`src/rtl/mux5_rr_sched_pkg.sv`:
```
// Shared types, constants and the round-robin pick helper for the 5-way scheduler.
package mux5_rr_sched_pkg;

    localparam int N_SRC = 5;
    localparam int SEL_W = 3;

    typedef enum logic {
        IDLE  = 1'b0,
        GRANT = 1'b1
    } state_t;

    typedef struct packed {
        logic             found;
        logic [SEL_W-1:0] idx;
    } rr_pick_t;

    // First set request scanning upward from last+1 with wrap. The last
    // holder itself is visited last, so it only wins when it is alone.
    function automatic rr_pick_t rr_next(input logic [SEL_W-1:0] last,
                                         input logic [N_SRC-1:0] req);
        rr_pick_t pick;
        int       cand;
        pick = '0;
        for (int k = 1; k <= N_SRC; k++) begin
            cand = (int'(last) + k) % N_SRC;
            if (!pick.found && req[cand]) begin
                pick.found = 1'b1;
                pick.idx   = SEL_W'(cand);
            end
        end
        return pick;
    endfunction

endpackage

```
`src/rtl/mux5_rr_sched_if.sv`:
```
// Requester-side bus of the scheduler: requests and data in, grant/select/data out.
interface mux5_rr_sched_if;
    import mux5_rr_sched_pkg::*;

    logic [N_SRC-1:0] req;
    logic [N_SRC-1:0] a;
    logic [N_SRC-1:0] gnt;
    logic [SEL_W-1:0] sel;
    logic             busy;
    logic             y;

    modport master (output req, output a, input gnt, input sel, input busy, input y);
    modport slave  (input req, input a, output gnt, output sel, output busy, output y);

endinterface

```
`src/rtl/mux5_rr_sched_mux5_1.sv`:
```
// Combinational 5:1 single-bit mux; out-of-range selects read as 0.
module mux5_1
    import mux5_rr_sched_pkg::*;
(
    input  logic [SEL_W-1:0] sel,
    input  logic [N_SRC-1:0] a,
    output logic             y
);

    // Plain decode; 5..7 are unreachable but still resolve to a quiet 0.
    always_comb begin
        case (sel)
            3'd0:    y = a[0];
            3'd1:    y = a[1];
            3'd2:    y = a[2];
            3'd3:    y = a[3];
            3'd4:    y = a[4];
            default: y = 1'b0;
        endcase
    end

endmodule

```
`src/rtl/mux5_rr_sched.sv`:
```
// Round-robin arbiter that drives the shared 5:1 mux select and registers its output.
module mux5_rr_sched
    import mux5_rr_sched_pkg::*;
#(
    parameter int MAX_HOLD = 4
) (
    input  logic             clk,
    input  logic             rst_n,
    mux5_rr_sched_if.slave   bus
);

    localparam logic [3:0] HOLD_LAST = 4'(MAX_HOLD - 1);

    state_t           state_q, state_d;
    logic [3:0]       cnt_q, cnt_d;
    logic [SEL_W-1:0] sel_q, sel_d;
    logic [SEL_W-1:0] last_q, last_d;
    logic             y_q;

    logic             busy;
    logic [N_SRC-1:0] gnt;
    logic             mux_bit;
    rr_pick_t         pick;
    logic             holder_req;
    logic             release_now;

    mux5_1 u_mux (
        .sel (sel_q),
        .a   (bus.a),
        .y   (mux_bit)
    );

    // State register: arbiter state plus the output bit, all cleared asynchronously.
    always_ff @(posedge clk or negedge rst_n) begin
        if (!rst_n) begin
            state_q <= IDLE;
            cnt_q   <= '0;
            sel_q   <= '0;
            last_q  <= 3'd4;
            y_q     <= 1'b0;
        end else begin
            state_q <= state_d;
            cnt_q   <= cnt_d;
            sel_q   <= sel_d;
            last_q  <= last_d;
            y_q     <= busy ? mux_bit : 1'b0;
        end
    end

    // Next state: grant from idle, or on release hand off directly without a bubble.
    always_comb begin
        pick        = rr_next(last_q, bus.req);
        holder_req  = |(bus.req & gnt);
        release_now = !holder_req || (cnt_q == HOLD_LAST);
        state_d     = state_q;
        cnt_d       = cnt_q;
        sel_d       = sel_q;
        last_d      = last_q;
        case (state_q)
            IDLE: begin
                if (pick.found) begin
                    state_d = GRANT;
                    cnt_d   = '0;
                    sel_d   = pick.idx;
                    last_d  = pick.idx;
                end
            end
            GRANT: begin
                if (release_now) begin
                    cnt_d = '0;
                    if (pick.found) begin
                        sel_d  = pick.idx;
                        last_d = pick.idx;
                    end else begin
                        state_d = IDLE;
                    end
                end else begin
                    cnt_d = cnt_q + 4'd1;
                end
            end
        endcase
    end

    // Outputs: grant is the one-hot of sel while granting; sel itself is held in idle.
    always_comb begin
        busy = (state_q == GRANT);
        gnt  = '0;
        for (int i = 0; i < N_SRC; i++) begin
            gnt[i] = busy && (sel_q == SEL_W'(i));
        end
    end

    assign bus.gnt  = gnt;
    assign bus.busy = busy;
    assign bus.sel  = sel_q;
    assign bus.y    = y_q;

endmodule

```
`src/flat_wrapper.sv`:
```
// flat-port wrapper written by rule: the top's interface ports become plain ports
module mux5_rr_sched_flat import mux5_rr_sched_pkg::*;
#(
    parameter int MAX_HOLD = 4
)
  (clk, rst_n, bus_req, bus_a, bus_gnt, bus_sel, bus_busy, bus_y);
  mux5_rr_sched_if bus_i ();
  input  logic clk;
  input  logic rst_n;
  input wire logic [$bits(bus_i.req)-1:0] bus_req;
  input wire logic [$bits(bus_i.a)-1:0] bus_a;
  output wire logic [$bits(bus_i.gnt)-1:0] bus_gnt;
  output wire logic [$bits(bus_i.sel)-1:0] bus_sel;
  output wire logic [$bits(bus_i.busy)-1:0] bus_busy;
  output wire logic [$bits(bus_i.y)-1:0] bus_y;
  assign bus_i.req = bus_req;
  assign bus_i.a = bus_a;
  assign bus_gnt = bus_i.gnt;
  assign bus_sel = bus_i.sel;
  assign bus_busy = bus_i.busy;
  assign bus_y = bus_i.y;
  mux5_rr_sched #(.MAX_HOLD(MAX_HOLD)) u_core (.clk(clk), .rst_n(rst_n), .bus(bus_i));
endmodule
```
`config.mk`:
```
export PLATFORM = asap7
export DESIGN_NAME = mux5_rr_sched_flat
export DESIGN_NICKNAME = d
export VERILOG_FILES = /design/src/rtl/mux5_rr_sched_pkg.sv /design/src/rtl/mux5_rr_sched_if.sv /design/src/rtl/mux5_rr_sched_mux5_1.sv /design/src/rtl/mux5_rr_sched.sv /design/src/flat_wrapper.sv
export SDC_FILE = /design/constraint.sdc
export NUM_CORES = 1
export LEC_CHECK = 0
export ABC_AREA = 1
export ABC_CLOCK_PERIOD_IN_PS = 330
export BUFFER_PORTS_ARGS = -buffer_cell BUFx2_ASAP7_75t_R
export CAP_MARGIN = 0
export CELL_PAD_IN_SITES_DETAIL_PLACEMENT = 1
export CELL_PAD_IN_SITES_GLOBAL_PLACEMENT = 2
export CORE_ASPECT_RATIO = 1.4
export CORE_MARGIN = 2.5
export CORE_UTILIZATION = 37
export CORNER = BC
export DETAILED_ROUTE_END_ITERATION = 6
export HOLD_SLACK_MARGIN = 2.0
export PLACE_DENSITY_LB_ADDON = 0.08
export SETUP_SLACK_MARGIN = 2.0
export SYNTH_ARGS = -nofsm -noshare
export SYNTH_HDL_FRONTEND = slang
export SYNTH_SLANG_ARGS = --single-unit
```
`constraint.sdc`:
```
# times in ps, capacitances in fF
create_clock -name clk -period 330 [get_ports clk]
set_input_delay 33 -clock clk [delete_from_list [all_inputs] [get_ports clk]]
set_output_delay 33 -clock clk [all_outputs]
set_load 2 [all_outputs]
```
## Word level (Yosys, flattened, before mapping)

Cells that the tools add are included.

| storage, ports and cells | value |
|---|---|
| register bits | 12 |
| bits of input ports | 12 |
| logic and storage cells | 81 |

| cells by class | value |
|---|---|
| add/subtract/negate cells | 6 |
| div/mod/pow operators | 5 |
| magnitude comparators | 5 |
| equality and inequality tests | 7 |
| muxes and demuxes | 34 |
| bitwise logic cells | 2 |
| reduce and logical (&&, ||, !) cells | 17 |

Operator list:

| operator | number |
|---|---|
| $lt 32x5->1 const B | 5 |
| $mod 32x4->32 const B | 5 |
| $mux 4 | 7 |
| $bmux 1 s3 | 5 |
| $mux 1 | 13 |
| $mux 3 | 4 |
| $pmux 3 s2 | 2 |
| $logic_and 1x1->1 | 9 |
| $add 3x2->4 const B | 2 |
| $add 3x3->4 const B | 2 |
| $pmux 4 s2 | 1 |
| $eq 3x2->1 const B | 2 |
| $and 5x5->5 | 1 |
| $logic_not 1->1 | 5 |
| $pmux 1 s5 | 1 |
| $reduce_or 5->1 | 1 |
| $add 3x1->4 const B | 1 |
| $add 4x1->4 const B | 1 |
| $eq 4x2->1 const B | 1 |
| $eq 3x1->1 const B | 1 |
| $eq 3x3->1 const B | 1 |
| $logic_not 3->1 | 1 |
| $ne 2x1->1 const B | 1 |
| $ne 2x2->1 const B | 1 |
| other kinds (3) | 3 |

## Longest topological paths before layout

Gate-level depths: netlist of run 1.

| logic depth | value |
|---|---|
| depth after elaboration | 21 |
| gate-level depth with buffers | 14 |

## Cells and area by module

Synthesis of run 1 repeated with hierarchy kept, for this count alone.

| unflattened totals | value |
|---|---|
| cell total of the unflattened synthesis | 208 |
| area, all modules | 23.343 um^2 |

Modules (own cells, without submodules):

| module | instances | cells each | area each (um^2) |
|---|---|---|---|
| mux5_rr_sched | 1 | 195 | 22.176 |
| mux5_1 | 1 | 13 | 1.166 |

## Least setup slack after synthesis of run 1

No wires, ideal clock.

| path | value |
|---|---|
| path kind | register -> register |
| from | register u_core.sel_q[0] (netlist: u_core.bus.sel[0]) |
| to | register u_core.sel_q[2] (netlist: u_core.bus.sel[2]) |
| setup time | 15.0 ps |
| data arrival time | 260.6 ps |
| data required time | 315.0 ps |
| slack | 54.4 ps |
| stages on the path, launching flop included | 14 |
| buffers on the path | 1 |
| period minus slack after synthesis | 275.6 ps |
| cells stage by stage | DFFASRHQNx1 > BUFx12f > XNOR2x1 > NOR2x1 > OAI21x1 > NAND2x1 > AOI21x1 > NAND2x2 > NOR2x2 > NAND2x2 > INVx2 > AOI21x1 > OAI21x1 > NAND2x1 |

| on the way | value |
|---|---|
| longest elaborated chain between the ends | 7 |
| elaborated cells on any way between the ends | 15 |
| those cells by class | eq/ne: 5; bitwise: 1; reduce/logical: 9 |

RTL lines:

| item | RTL line | RTL |
|---|---|---|
| start: declaration | mux5_rr_sched.sv:16 | `logic [SEL_W-1:0] sel_q, sel_d;` |
| start signal: assignment | mux5_rr_sched.sv:44 | `sel_q <= sel_d;` |
| $eq 3x1->1 (tied with other cells) | mux5_rr_sched.sv:89 | `gnt[i] = busy && (sel_q == SEL_W'(i));` |
| $logic_and 1x1->1 | mux5_rr_sched.sv:89 |  |
| $and 5x5->5 (*) | mux5_rr_sched.sv:53 | `holder_req = \|(bus.req & gnt);` |
| $reduce_or 5->1 (*) | mux5_rr_sched.sv:53 |  |
| $logic_not 1->1 (*) | mux5_rr_sched.sv:54 | `release_now = !holder_req \|\| (cnt_q == HOLD_LAST);` |
| $logic_or 1x1->1 (*) | mux5_rr_sched.sv:54 |  |
| $ne 2x2->1 (no line) (*) | -- |  |

Mark *: on every way between the ends. The rest lies on a longest branch, timed or not.
A chain may end at the register's enable or synchronous reset.

## Worst setup path in the final report of run 1

Same ends and word-level chain as after synthesis.

==> summary.txt, run 1 <==
====================================================================================
Outcome                                                                 finished, final reports clean
Xor/xnor cell area share of the yosys netlist                                  4.38%
Worst path cell trace                                                   XOR2x2, NOR2x2, INVx2, NOR2x1, INVx1, OAI21x1, NAND2x2, NOR2x2, NAND2x2, INVx2, AOI21x1, OAI21x1, NAND2x1
Worst setup EP type                                                             flop
Data required, critical path                                                  346 ps
Uppermost metal layer occupied by signal nets                                     M5
Largest net degree at the start of global routing                                 11
Worst-case reg-to-reg path depth                                                  13
Clk Latency, worst-skew pair                                                   29 ps
Slew @ Worst Pin                                                             73.0 ps
Peak fanout along the critical path                                                8
Max-capacitance violation count                                                    0
Adder and majority gate portion of the synthesized area                           0%
Clock Sink Count                                                                  10
Weighted congestion at the end of routability-driven global placement          0.562
Ant diodes                                                                         0
Area fraction in and, or, nand and nor cells after synthesis                   36.5%
Number of buffers inserted during clock tree synthesis                             3
Relative area change from synthesis to final layout                            16.3%
Total Wirelength                                                              552 um
Length of routed wiring on M2                                                 174 um
Most frequent cells after synthesis                                     31 x NAND2x1, 29 x OAI21x1, 26 x INVx1
Number of instances in the synthesized netlist                                   199
Dominant combinational cell family by area after synthesis              simple AND/OR/NAND/NOR gates
H-tree levels                                                                      1
Syn Area/Cell                                                              0.112 um2
Die outline height                                                           14.2 um
Relative slew slack                                                            77.2%
Unrepaired setup endpoints after global routing                                false
Overall global routing resource usage                                          4.18%
Top delay family on crit path                                           simple AND/OR/NAND/NOR gates
WL/cell                                                                      1.88 um
Most common flop cell mapped by yosys                                    DFFASRHQNx1
Area contributors post-synth                                            DFFASRHQNx1 17%, OAI21x1 15%, NAND2x1 12%, NOR2x1 9.0%, AOI21x1 8.4%
Root Driver                                                                    BUFx2
Cell count along the critical path                                                13
Sequential cell area fraction in the yosys report                              17.0%
Count of final hold-check violations                                               0
CTS tree                                                                       built
Dominant cell by count in the synthesized netlist                            NAND2x1
Half-perimeter wire length after detailed placement                           494 um
Summed negative setup slack over all endpoints                                  0 ps
First-pass DRT Iterations                                                          2
Clock-pin transition on the worst setup and hold timing paths                  14 ps
Classification of the worst-slack hold path                             primary input to asynchronous set/reset pin
# IOs                                                                             22
Routed wl M3                                                                  321 um
M4 Wirelength                                                                  27 um
Number of rows created at floorplan                                               33
Initial standard-cell utilization of the core                                  38.6%
Endpoint arrival time on the critical path                                    324 ps
Vias in the first global route                                                  1754
Post-route ant nets                                                                0
Vias                                                                            1716
Core area                                                                   57.7 um2
Fraction of synthesized cell area taken by the top area cell type              17.0%
Number of flip-flops and latches in the synthesized netlist                       10
Horizontal die dimension                                                     11.6 um
Number of port buffers                                                            21
Dominant cell type by area after synthesis                               DFFASRHQNx1
Final-report setup violation count                                                 0
Number of placed instances with taps included                                    289
Largest stage delay, worst path                                                71 ps
Kind of start point of the critical path                                        flop
Total buffers and inverters traversed by the critical path                         3
Starting DRT DRC Count                                                            30
Setup Buffers After CTS                                                            0
Clock Skew                                                                   1.43 ps
Max Fclk                                                                    3250 MHz
Share of post-route cells with drive strength above 1                          23.7%
Global-route wire length before repair                                        886 um
GRT overflow                                                                       0
Die footprint                                                                164 um2
Area of the mapped netlist                                                  22.3 um2
Number of distinct library cells after synthesis                                  31
Count of unresolved DRC violations after routing                                   0
Period Utilization, post-route                                                 93.4%
Tightest hold margin                                                         13.2 ps
Cell Count, Final, Fillers Out                                                   294
Synth async-reset ratio                                                         100%
WS Path Type                                                            flop to flop
DR vias/cell                                                                    5.84
Number of warnings reported in the yosys synthesis log                             1
Final nets                                                                       241
Post-layout minimum cycle time                                                308 ps
CTS max path bufs                                                                  2
Total count of max-transition violations in the final report                       0
Worst-path cell with the longest stage delay                             DFFASRHQNx1
Share of the synthesized area in compound gates (AO/OA/AOI/OAI)                30.7%
====================================================================================
[metrics by stage]
step                      util, %  area (um2)  setup slack [ps]
after floorplan                 -        22.7              54.4
after global placement       44.1        25.5              32.4
after detailed placement     44.1        25.5              25.7
after CTS                    44.8        25.9              23.8
after global routing         44.9        26.0              9.47
final                        44.9        26.0              21.9
[cell families (layout without fill, tap and decap cells)]
group	count (synthesis)	in the layout
other	1	10
AO/OA/AOI/OAI	57	57
flip-flops	10	10
buffers and inverters	42	62
AND/OR/NAND/NOR	83	83
XOR/XNOR	6	6
[per-layer routing]
layer,up-vias,GRT usage [%]
M7,-,0
M6,0,0
M5,0,1.33
M4,24,1.23
M3,50,10.3
M2,955,7.14
M1,687,-
[timing repair]
item / CTS / global route
endpoints found under the hold margin: 0 / 2
gates resized for setup: 0 / 0
hold buffers: 0 / 1
[worst register-to-register path, stage by stage (launching register included)]
cell,delay (ps)
DFFASRHQNx1,71
XOR2x2,48
NOR2x2,16
INVx2,11
NOR2x1,12
INVx1,12
OAI21x1,13
NAND2x2,19
NOR2x2,21
NAND2x2,20
INVx2,7
AOI21x1,18
OAI21x1,17
NAND2x1,10
[final timing paths]
kind / from / to / slack [ps]
hold / removal: rst_n / u_core.bus.y / 13
min in group clk: bus_req[0] / u_core.cnt_q[3] / 41
setup reg to reg: u_core.bus.sel[0] / u_core.bus.sel[2] / 22
hold reg to reg: u_core.cnt_q[3] / u_core.cnt_q[3] / 43
max in group asynchronous: rst_n / u_core.last_q[2] / 293
setup / recovery: u_core.bus.sel[0] / u_core.bus.sel[2] / 22
[placed cells by master, fill, tap and decap left out, drive strengths merged]
cell type  netlist  final
OR3              1      1
AND3            10     10
NAND3            3      3
OA21             3      3
DFFASRHQN       10     10
OAI21           29     29
INV             32     32
AOI221           1      1
BUF             10     30
TIEHI            1     10
NOR2            27     27
AOI211           1      1
XNOR2            3      3
AO32             1      1
XOR2             3      3
OR4              2      2
AO31             1      1
NAND2           33     33
AOI22            1      1
AOI21           16     16
AO21             3      3
AND2             3      3
NOR3             4      4
OAI22            1      1
[registers in the layout, summed over array words and instances, names as in the netlist]
register and flops:
u_core.bus.sel 3, u_core.bus.y 1, u_core.cnt_q 4, u_core.last_q 1, u_core.bus.busy 1
[cell type report]
class,count,area [um2]
clock buffer,4,0.394
fill,424,31.8
inverter,32,1.49
multi-input combinational,146,16.0
sequential,10,3.79
tap,66,1.92
tie,10,0.437
timing repair buffer,26,1.95
Power of run 1 is not shown: default switching activity piles up to over one toggle a cycle in this logic, so the estimate is an artifact.
==> run 2: changes to the inputs <==
==> constraint.sdc (replaced) <==
# times in ps, capacitances in fF
create_clock -name clk -period 330 [get_ports clk]
set_input_delay 66 -clock clk [delete_from_list [all_inputs] [get_ports clk]]
set_output_delay 66 -clock clk [all_outputs]
set_load 2 [all_outputs]
==> summary.txt, run 2 (synthesis gave the netlist of run 1 again) <==
=====================================================================================
Outcome                                                                  finished, final reports clean
Tightest hold margin                                                          34.9 ps   +21.7 ps
Largest Register                                                         u_core.cnt_q
GRT overflow                                                                        0   unchanged
Clock Sink Count                                                                   10   unchanged
Most used cells in the layout excluding fill and tap cells               31 x NAND2x1, 29 x OAI21x1, 26 x INVx1
Half-perimeter wire length after detailed placement                            494 um   unchanged
H-tree levels                                                                       1   unchanged
Count of final hold-check violations                                                0   unchanged
Overall global routing resource usage                                           4.18%   unchanged
Summed negative setup slack over all endpoints                                   0 ps   unchanged
Routed wl M3                                                                   320 um   -0.31%
Vias                                                                             1724   +0.47%
Total count of max-transition violations in the final report                        0   unchanged
Final-report setup violation count                                                  0   unchanged
Horizontal die dimension                                                      11.6 um   unchanged
Largest net degree at the start of global routing                                  11   unchanged
Number of port buffers                                                             21   unchanged
Endpoint arrival time on the critical path                                     323 ps   about the same
Relative slew slack                                                             77.2%   about the same
Kind of start point of the critical path                                         flop
Global-route wire length before repair                                         886 um   unchanged
Final nets                                                                        240   -0.41%
Setup Buffers After CTS                                                             0   unchanged
Period Utilization, post-route                                                  93.2%   -0.18 points
Total Wirelength                                                               555 um   +0.54%
Post-route ant nets                                                                 0   unchanged
DR vias/cell                                                                     5.88   +0.81%
Clock-pin transition on the worst setup and hold timing paths                   14 ps   about the same
Number of rows created at floorplan                                                33   unchanged
Vias in the first global route                                                   1754   unchanged
Root Driver                                                                     BUFx2
Die outline height                                                            14.2 um   unchanged
Worst setup EP type                                                              flop
Share of post-route cells with drive strength above 1                           23.3%   -0.34 points
Clk Latency, worst-skew pair                                                    29 ps   about the same
Reg2reg start                                                            u_core.bus.sel[0]
Core area                                                                    57.7 um2   unchanged
Post-layout minimum cycle time                                                 307 ps   -0.602 ps
WS Path Type                                                             flop to flop
Classification of the worst-slack hold path                              primary input to asynchronous set/reset pin
Weighted congestion at the end of routability-driven global placement           0.562   unchanged
Starting DRT DRC Count                                                             27   -10%
WL/cell                                                                       1.89 um   +0.89%
Peak fanout along the critical path                                                 8   unchanged
Count of unresolved DRC violations after routing                                    0   unchanged
Relative area change from synthesis to final layout                             16.0%
Max Fclk                                                                     3250 MHz   +0.20%
Die footprint                                                                 164 um2   unchanged
Start point of the critical path                                         u_core.bus.sel[0]
CTS tree                                                                        built
Initial standard-cell utilization of the core                                   38.6%   unchanged
# hold bufs at CTS                                                                  0   unchanged
Number of buffers inserted during clock tree synthesis                              3   unchanged
Clock Skew                                                                    1.43 ps   +0.00186 ps
Max-capacitance violation count                                                     0   unchanged
Length of routed wiring on M2                                                  176 um   +1.1%
# IOs                                                                              22   unchanged
Gates resized, CTS repair                                                           0   unchanged
Ant diodes                                                                          0   unchanged
Most frequent standard cell in the layout excluding fill and tap cells        NAND2x1
Unrepaired setup endpoints after global routing                                 false
Slew @ Worst Pin                                                              73.0 ps   +0.0620 ps
M4 Wirelength                                                                   28 um   +3.7%
Number of flip-flops under the largest register name                                4   unchanged
First-pass DRT Iterations                                                           2   unchanged
Data required, critical path                                                   346 ps   about the same
CTS max path bufs                                                                   2   unchanged
=====================================================================================
==> run 2: changes by cell type in the layout (fill, tap and decap cells not counted) <==
cell,previous run,this run
BUFx2,25,24
==> run 2: per-stage QoR <==
step                worst slack [ps]  instances  utilization [%]  instance area, um2
floorplan                       54.4        208                -                22.7
global placement                32.4        289             44.1                25.5
detailed placement              25.7        289             44.1                25.5
CTS                             23.8        293             44.8                25.9
global route                    9.47        293             44.8                25.9
finish                          22.5        293             44.8                25.9
==> run 2: metal layers <==
layer / part of all wire [%] / global-route usage [%] / up-vias
M2: 32 / 7.14 / 958
M4: 5.0 / 1.23 / 24
M7: 0 / 0 / -
M6: 0 / 0 / 0
M1: - / - / 685
M5: 5.2 / 1.33 / 0
M3: 58 / 10.3 / 57
==> run 2: area by class of cell <==
type                       instances  area (um2)
clock buffer                       4       0.394
tap                               66        1.92
sequential                        10        3.79
tie                               10       0.437
timing repair buffer              25        1.88
inverter                          32        1.49
fill                             425        31.9
multi-input combinational        146        16.0
==> run 2: critical path, stage by stage, from the launching register on <==
cell and delay [ps]:
DFFASRHQNx1 71, XOR2x2 47, NOR2x2 15, INVx2 11, NOR2x1 12, INVx1 12, OAI21x1 13, NAND2x2 18
NOR2x2 20, NAND2x2 19, INVx2 7, AOI21x1 18, OAI21x1 16, NAND2x1 10
==> run 2: final timing paths <==
check                                    end  slack [ps]  cells past startpoint
max                        u_core.bus.sel[2]          23                     13
min                             u_core.bus.y          35                      1
max reg2reg                u_core.bus.sel[2]          23                     13
min reg2reg                  u_core.cnt_q[3]          43                      1
max in group asynchronous   u_core.last_q[2]         272                      1
min in group clk             u_core.cnt_q[3]          43                      1
Power of run 2 is left out for the same reason.
==> run 3: changes to the inputs <==
Settings changed: CORE_UTILIZATION 37 to 32.
==> summary.txt, run 3 (synthesis gave the netlist of run 1 again) <==
=====================================================================================
Period Utilization, post-route                                                  93.0%   -0.16 points
Length of routed wiring on M2                                                  186 um   +5.7%
Most used cells in the layout excluding fill and tap cells               31 x NAND2x1, 29 x OAI21x1, 26 x INVx1
GRT overflow                                                                        0   unchanged
Number of buffers inserted during clock tree synthesis                              3   unchanged
Clock Skew                                                                    1.32 ps   -0.111 ps
Setup Buffers After CTS                                                             0   unchanged
# hold bufs at CTS                                                                  0   unchanged
Ant diodes                                                                          0   unchanged
Unrepaired setup endpoints after global routing                                 false
Total Wirelength                                                               577 um   +4.0%
Global-route wire length before repair                                         923 um   +4.2%
Core area                                                                    65.8 um2   +14%
Outcome                                                                  finished, final reports clean
Half-perimeter wire length after detailed placement                            511 um   +3.3%
Final nets                                                                        241   +0.42%
Tightest hold margin                                                          36.8 ps   +1.87 ps
Vias in the first global route                                                   1754   unchanged
WS Path Type                                                             flop to flop
Clock Sink Count                                                                   10   unchanged
Relative slew slack                                                             77.5%   +0.29 points
Number of port buffers                                                             21   unchanged
Largest net degree at the start of global routing                                  13   +2
Horizontal die dimension                                                      12.1 um   +4.3%
Endpoint arrival time on the critical path                                     323 ps   about the same
Largest Register                                                         u_core.cnt_q
Total count of max-transition violations in the final report                        0   unchanged
H-tree levels                                                                       1   unchanged
Vias                                                                             1731   +0.41%
Post-layout minimum cycle time                                                 307 ps   -0.516 ps
Worst-case reg-to-reg path depth                                                   13   unchanged
Share of post-route cells with drive strength above 1                           23.3%   unchanged
CTS tree                                                                        built
Root Driver                                                                     BUFx2
Count of final hold-check violations                                                0   unchanged
Number of flip-flops under the largest register name                                4   unchanged
Count of unresolved DRC violations after routing                                    0   unchanged
Number of rows created at floorplan                                                35   +6.1%
Most frequent standard cell in the layout excluding fill and tap cells        NAND2x1
Weighted congestion at the end of routability-driven global placement           0.553   -1.7%
Slew @ Worst Pin                                                              72.1 ps   -0.926 ps
Die outline height                                                            14.9 um   +4.9%
Relative area change from synthesis to final layout                             16.1%
Die footprint                                                                 179 um2   +9.4%
Starting DRT DRC Count                                                              9   -67%
Cell Count, Final, Fillers Out                                                    297   +1.4%
Peak fanout along the critical path                                                 9   +1
Final-report setup violation count                                                  0   unchanged
# IOs                                                                              22   unchanged
DR vias/cell                                                                     5.83   -0.95%
Number of placed instances with taps included                                     294   +1.7%
Clk Latency, worst-skew pair                                                    28 ps   about the same
R2R Setup Slk                                                                   23 ps   about the same
Overall global routing resource usage                                           3.98%   -0.20 points
Summed negative setup slack over all endpoints                                   0 ps   unchanged
M4 Wirelength                                                                   34 um   +21%
Classification of the worst-slack hold path                              primary input to asynchronous set/reset pin
Routed wl M3                                                                   332 um   +3.8%
Max-capacitance violation count                                                     0   unchanged
Kind of start point of the critical path                                         flop
Capture instance of the worst register-to-register path                  u_core.bus.sel[2]
First-pass DRT Iterations                                                           3   +1
Post-route ant nets                                                                 0   unchanged
Reg2reg start                                                            u_core.last_q[2]
Data required, critical path                                                   346 ps   about the same
Final Util                                                                      39.4%   -5.5 points
Worst setup EP type                                                              flop
CTS max path bufs                                                                   2   unchanged
Clock-pin transition on the worst setup and hold timing paths                   13 ps   about the same
Max Fclk                                                                     3260 MHz   +0.17%
Initial standard-cell utilization of the core                                   33.9%   -4.7 points
Gates resized, CTS repair                                                           0   unchanged
WL/cell                                                                       1.94 um   +2.6%
=====================================================================================
[run 3: area by class of cell]
class / count / area (um2)
clock buffer: 3 / 0.219
multi-input combinational: 146 / 16.0
tie: 10 / 0.437
timing repair buffer: 26 / 1.97
inverter: 32 / 1.49
sequential: 10 / 3.79
fill: 445 / 39.9
tap: 70 / 2.04
[run 3: metrics by stage]
step / instance area (um2) / setup slack, ps
floorplan: 22.7 / 54.4
global placement: 25.7 / 34.0
detailed placement: 25.7 / 26.1
CTS: 25.9 / 24.9
global route: 25.9 / 9.29
finish: 25.9 / 23.1
[run 3: metal layers]
metal	global-route usage [%]	share of wire, %	up-vias
M7	0	0	-
M6	0	0	0
M5	1.17	4.0	0
M4	1.23	5.9	20
M3	9.65	58	57
M2	6.87	32	968
M1	-	-	686
[run 3: how the worst max path moves through the flow]
stage	from	to	slack [ps]	depth (start not counted)
global placement	u_core.last_q[2]	u_core.bus.sel[2]	34	13
detailed placement	u_core.last_q[2]	u_core.last_q[2]	26	13
CTS	u_core.last_q[2]	u_core.bus.sel[2]	25	13
floorplan	u_core.bus.sel[0]	u_core.bus.sel[2]	54	13
finish	u_core.last_q[2]	u_core.bus.sel[2]	23	13
global route	u_core.last_q[2]	u_core.last_q[2]	9	13
[run 3: worst max-delay path, cell delays in order, from the launching register on]
cell         delay, ps
DFFASRHQNx1         70
INVx2               29
NOR3x1              24
NOR2x1              14
OAI21x1             17
NAND2x1             13
AOI21x1             13
NAND2x2             19
NOR2x2              20
NAND2x2             19
INVx2                7
AOI21x1             18
OAI21x1             16
NAND2x1             10
Power of run 3 is left out for the same reason.
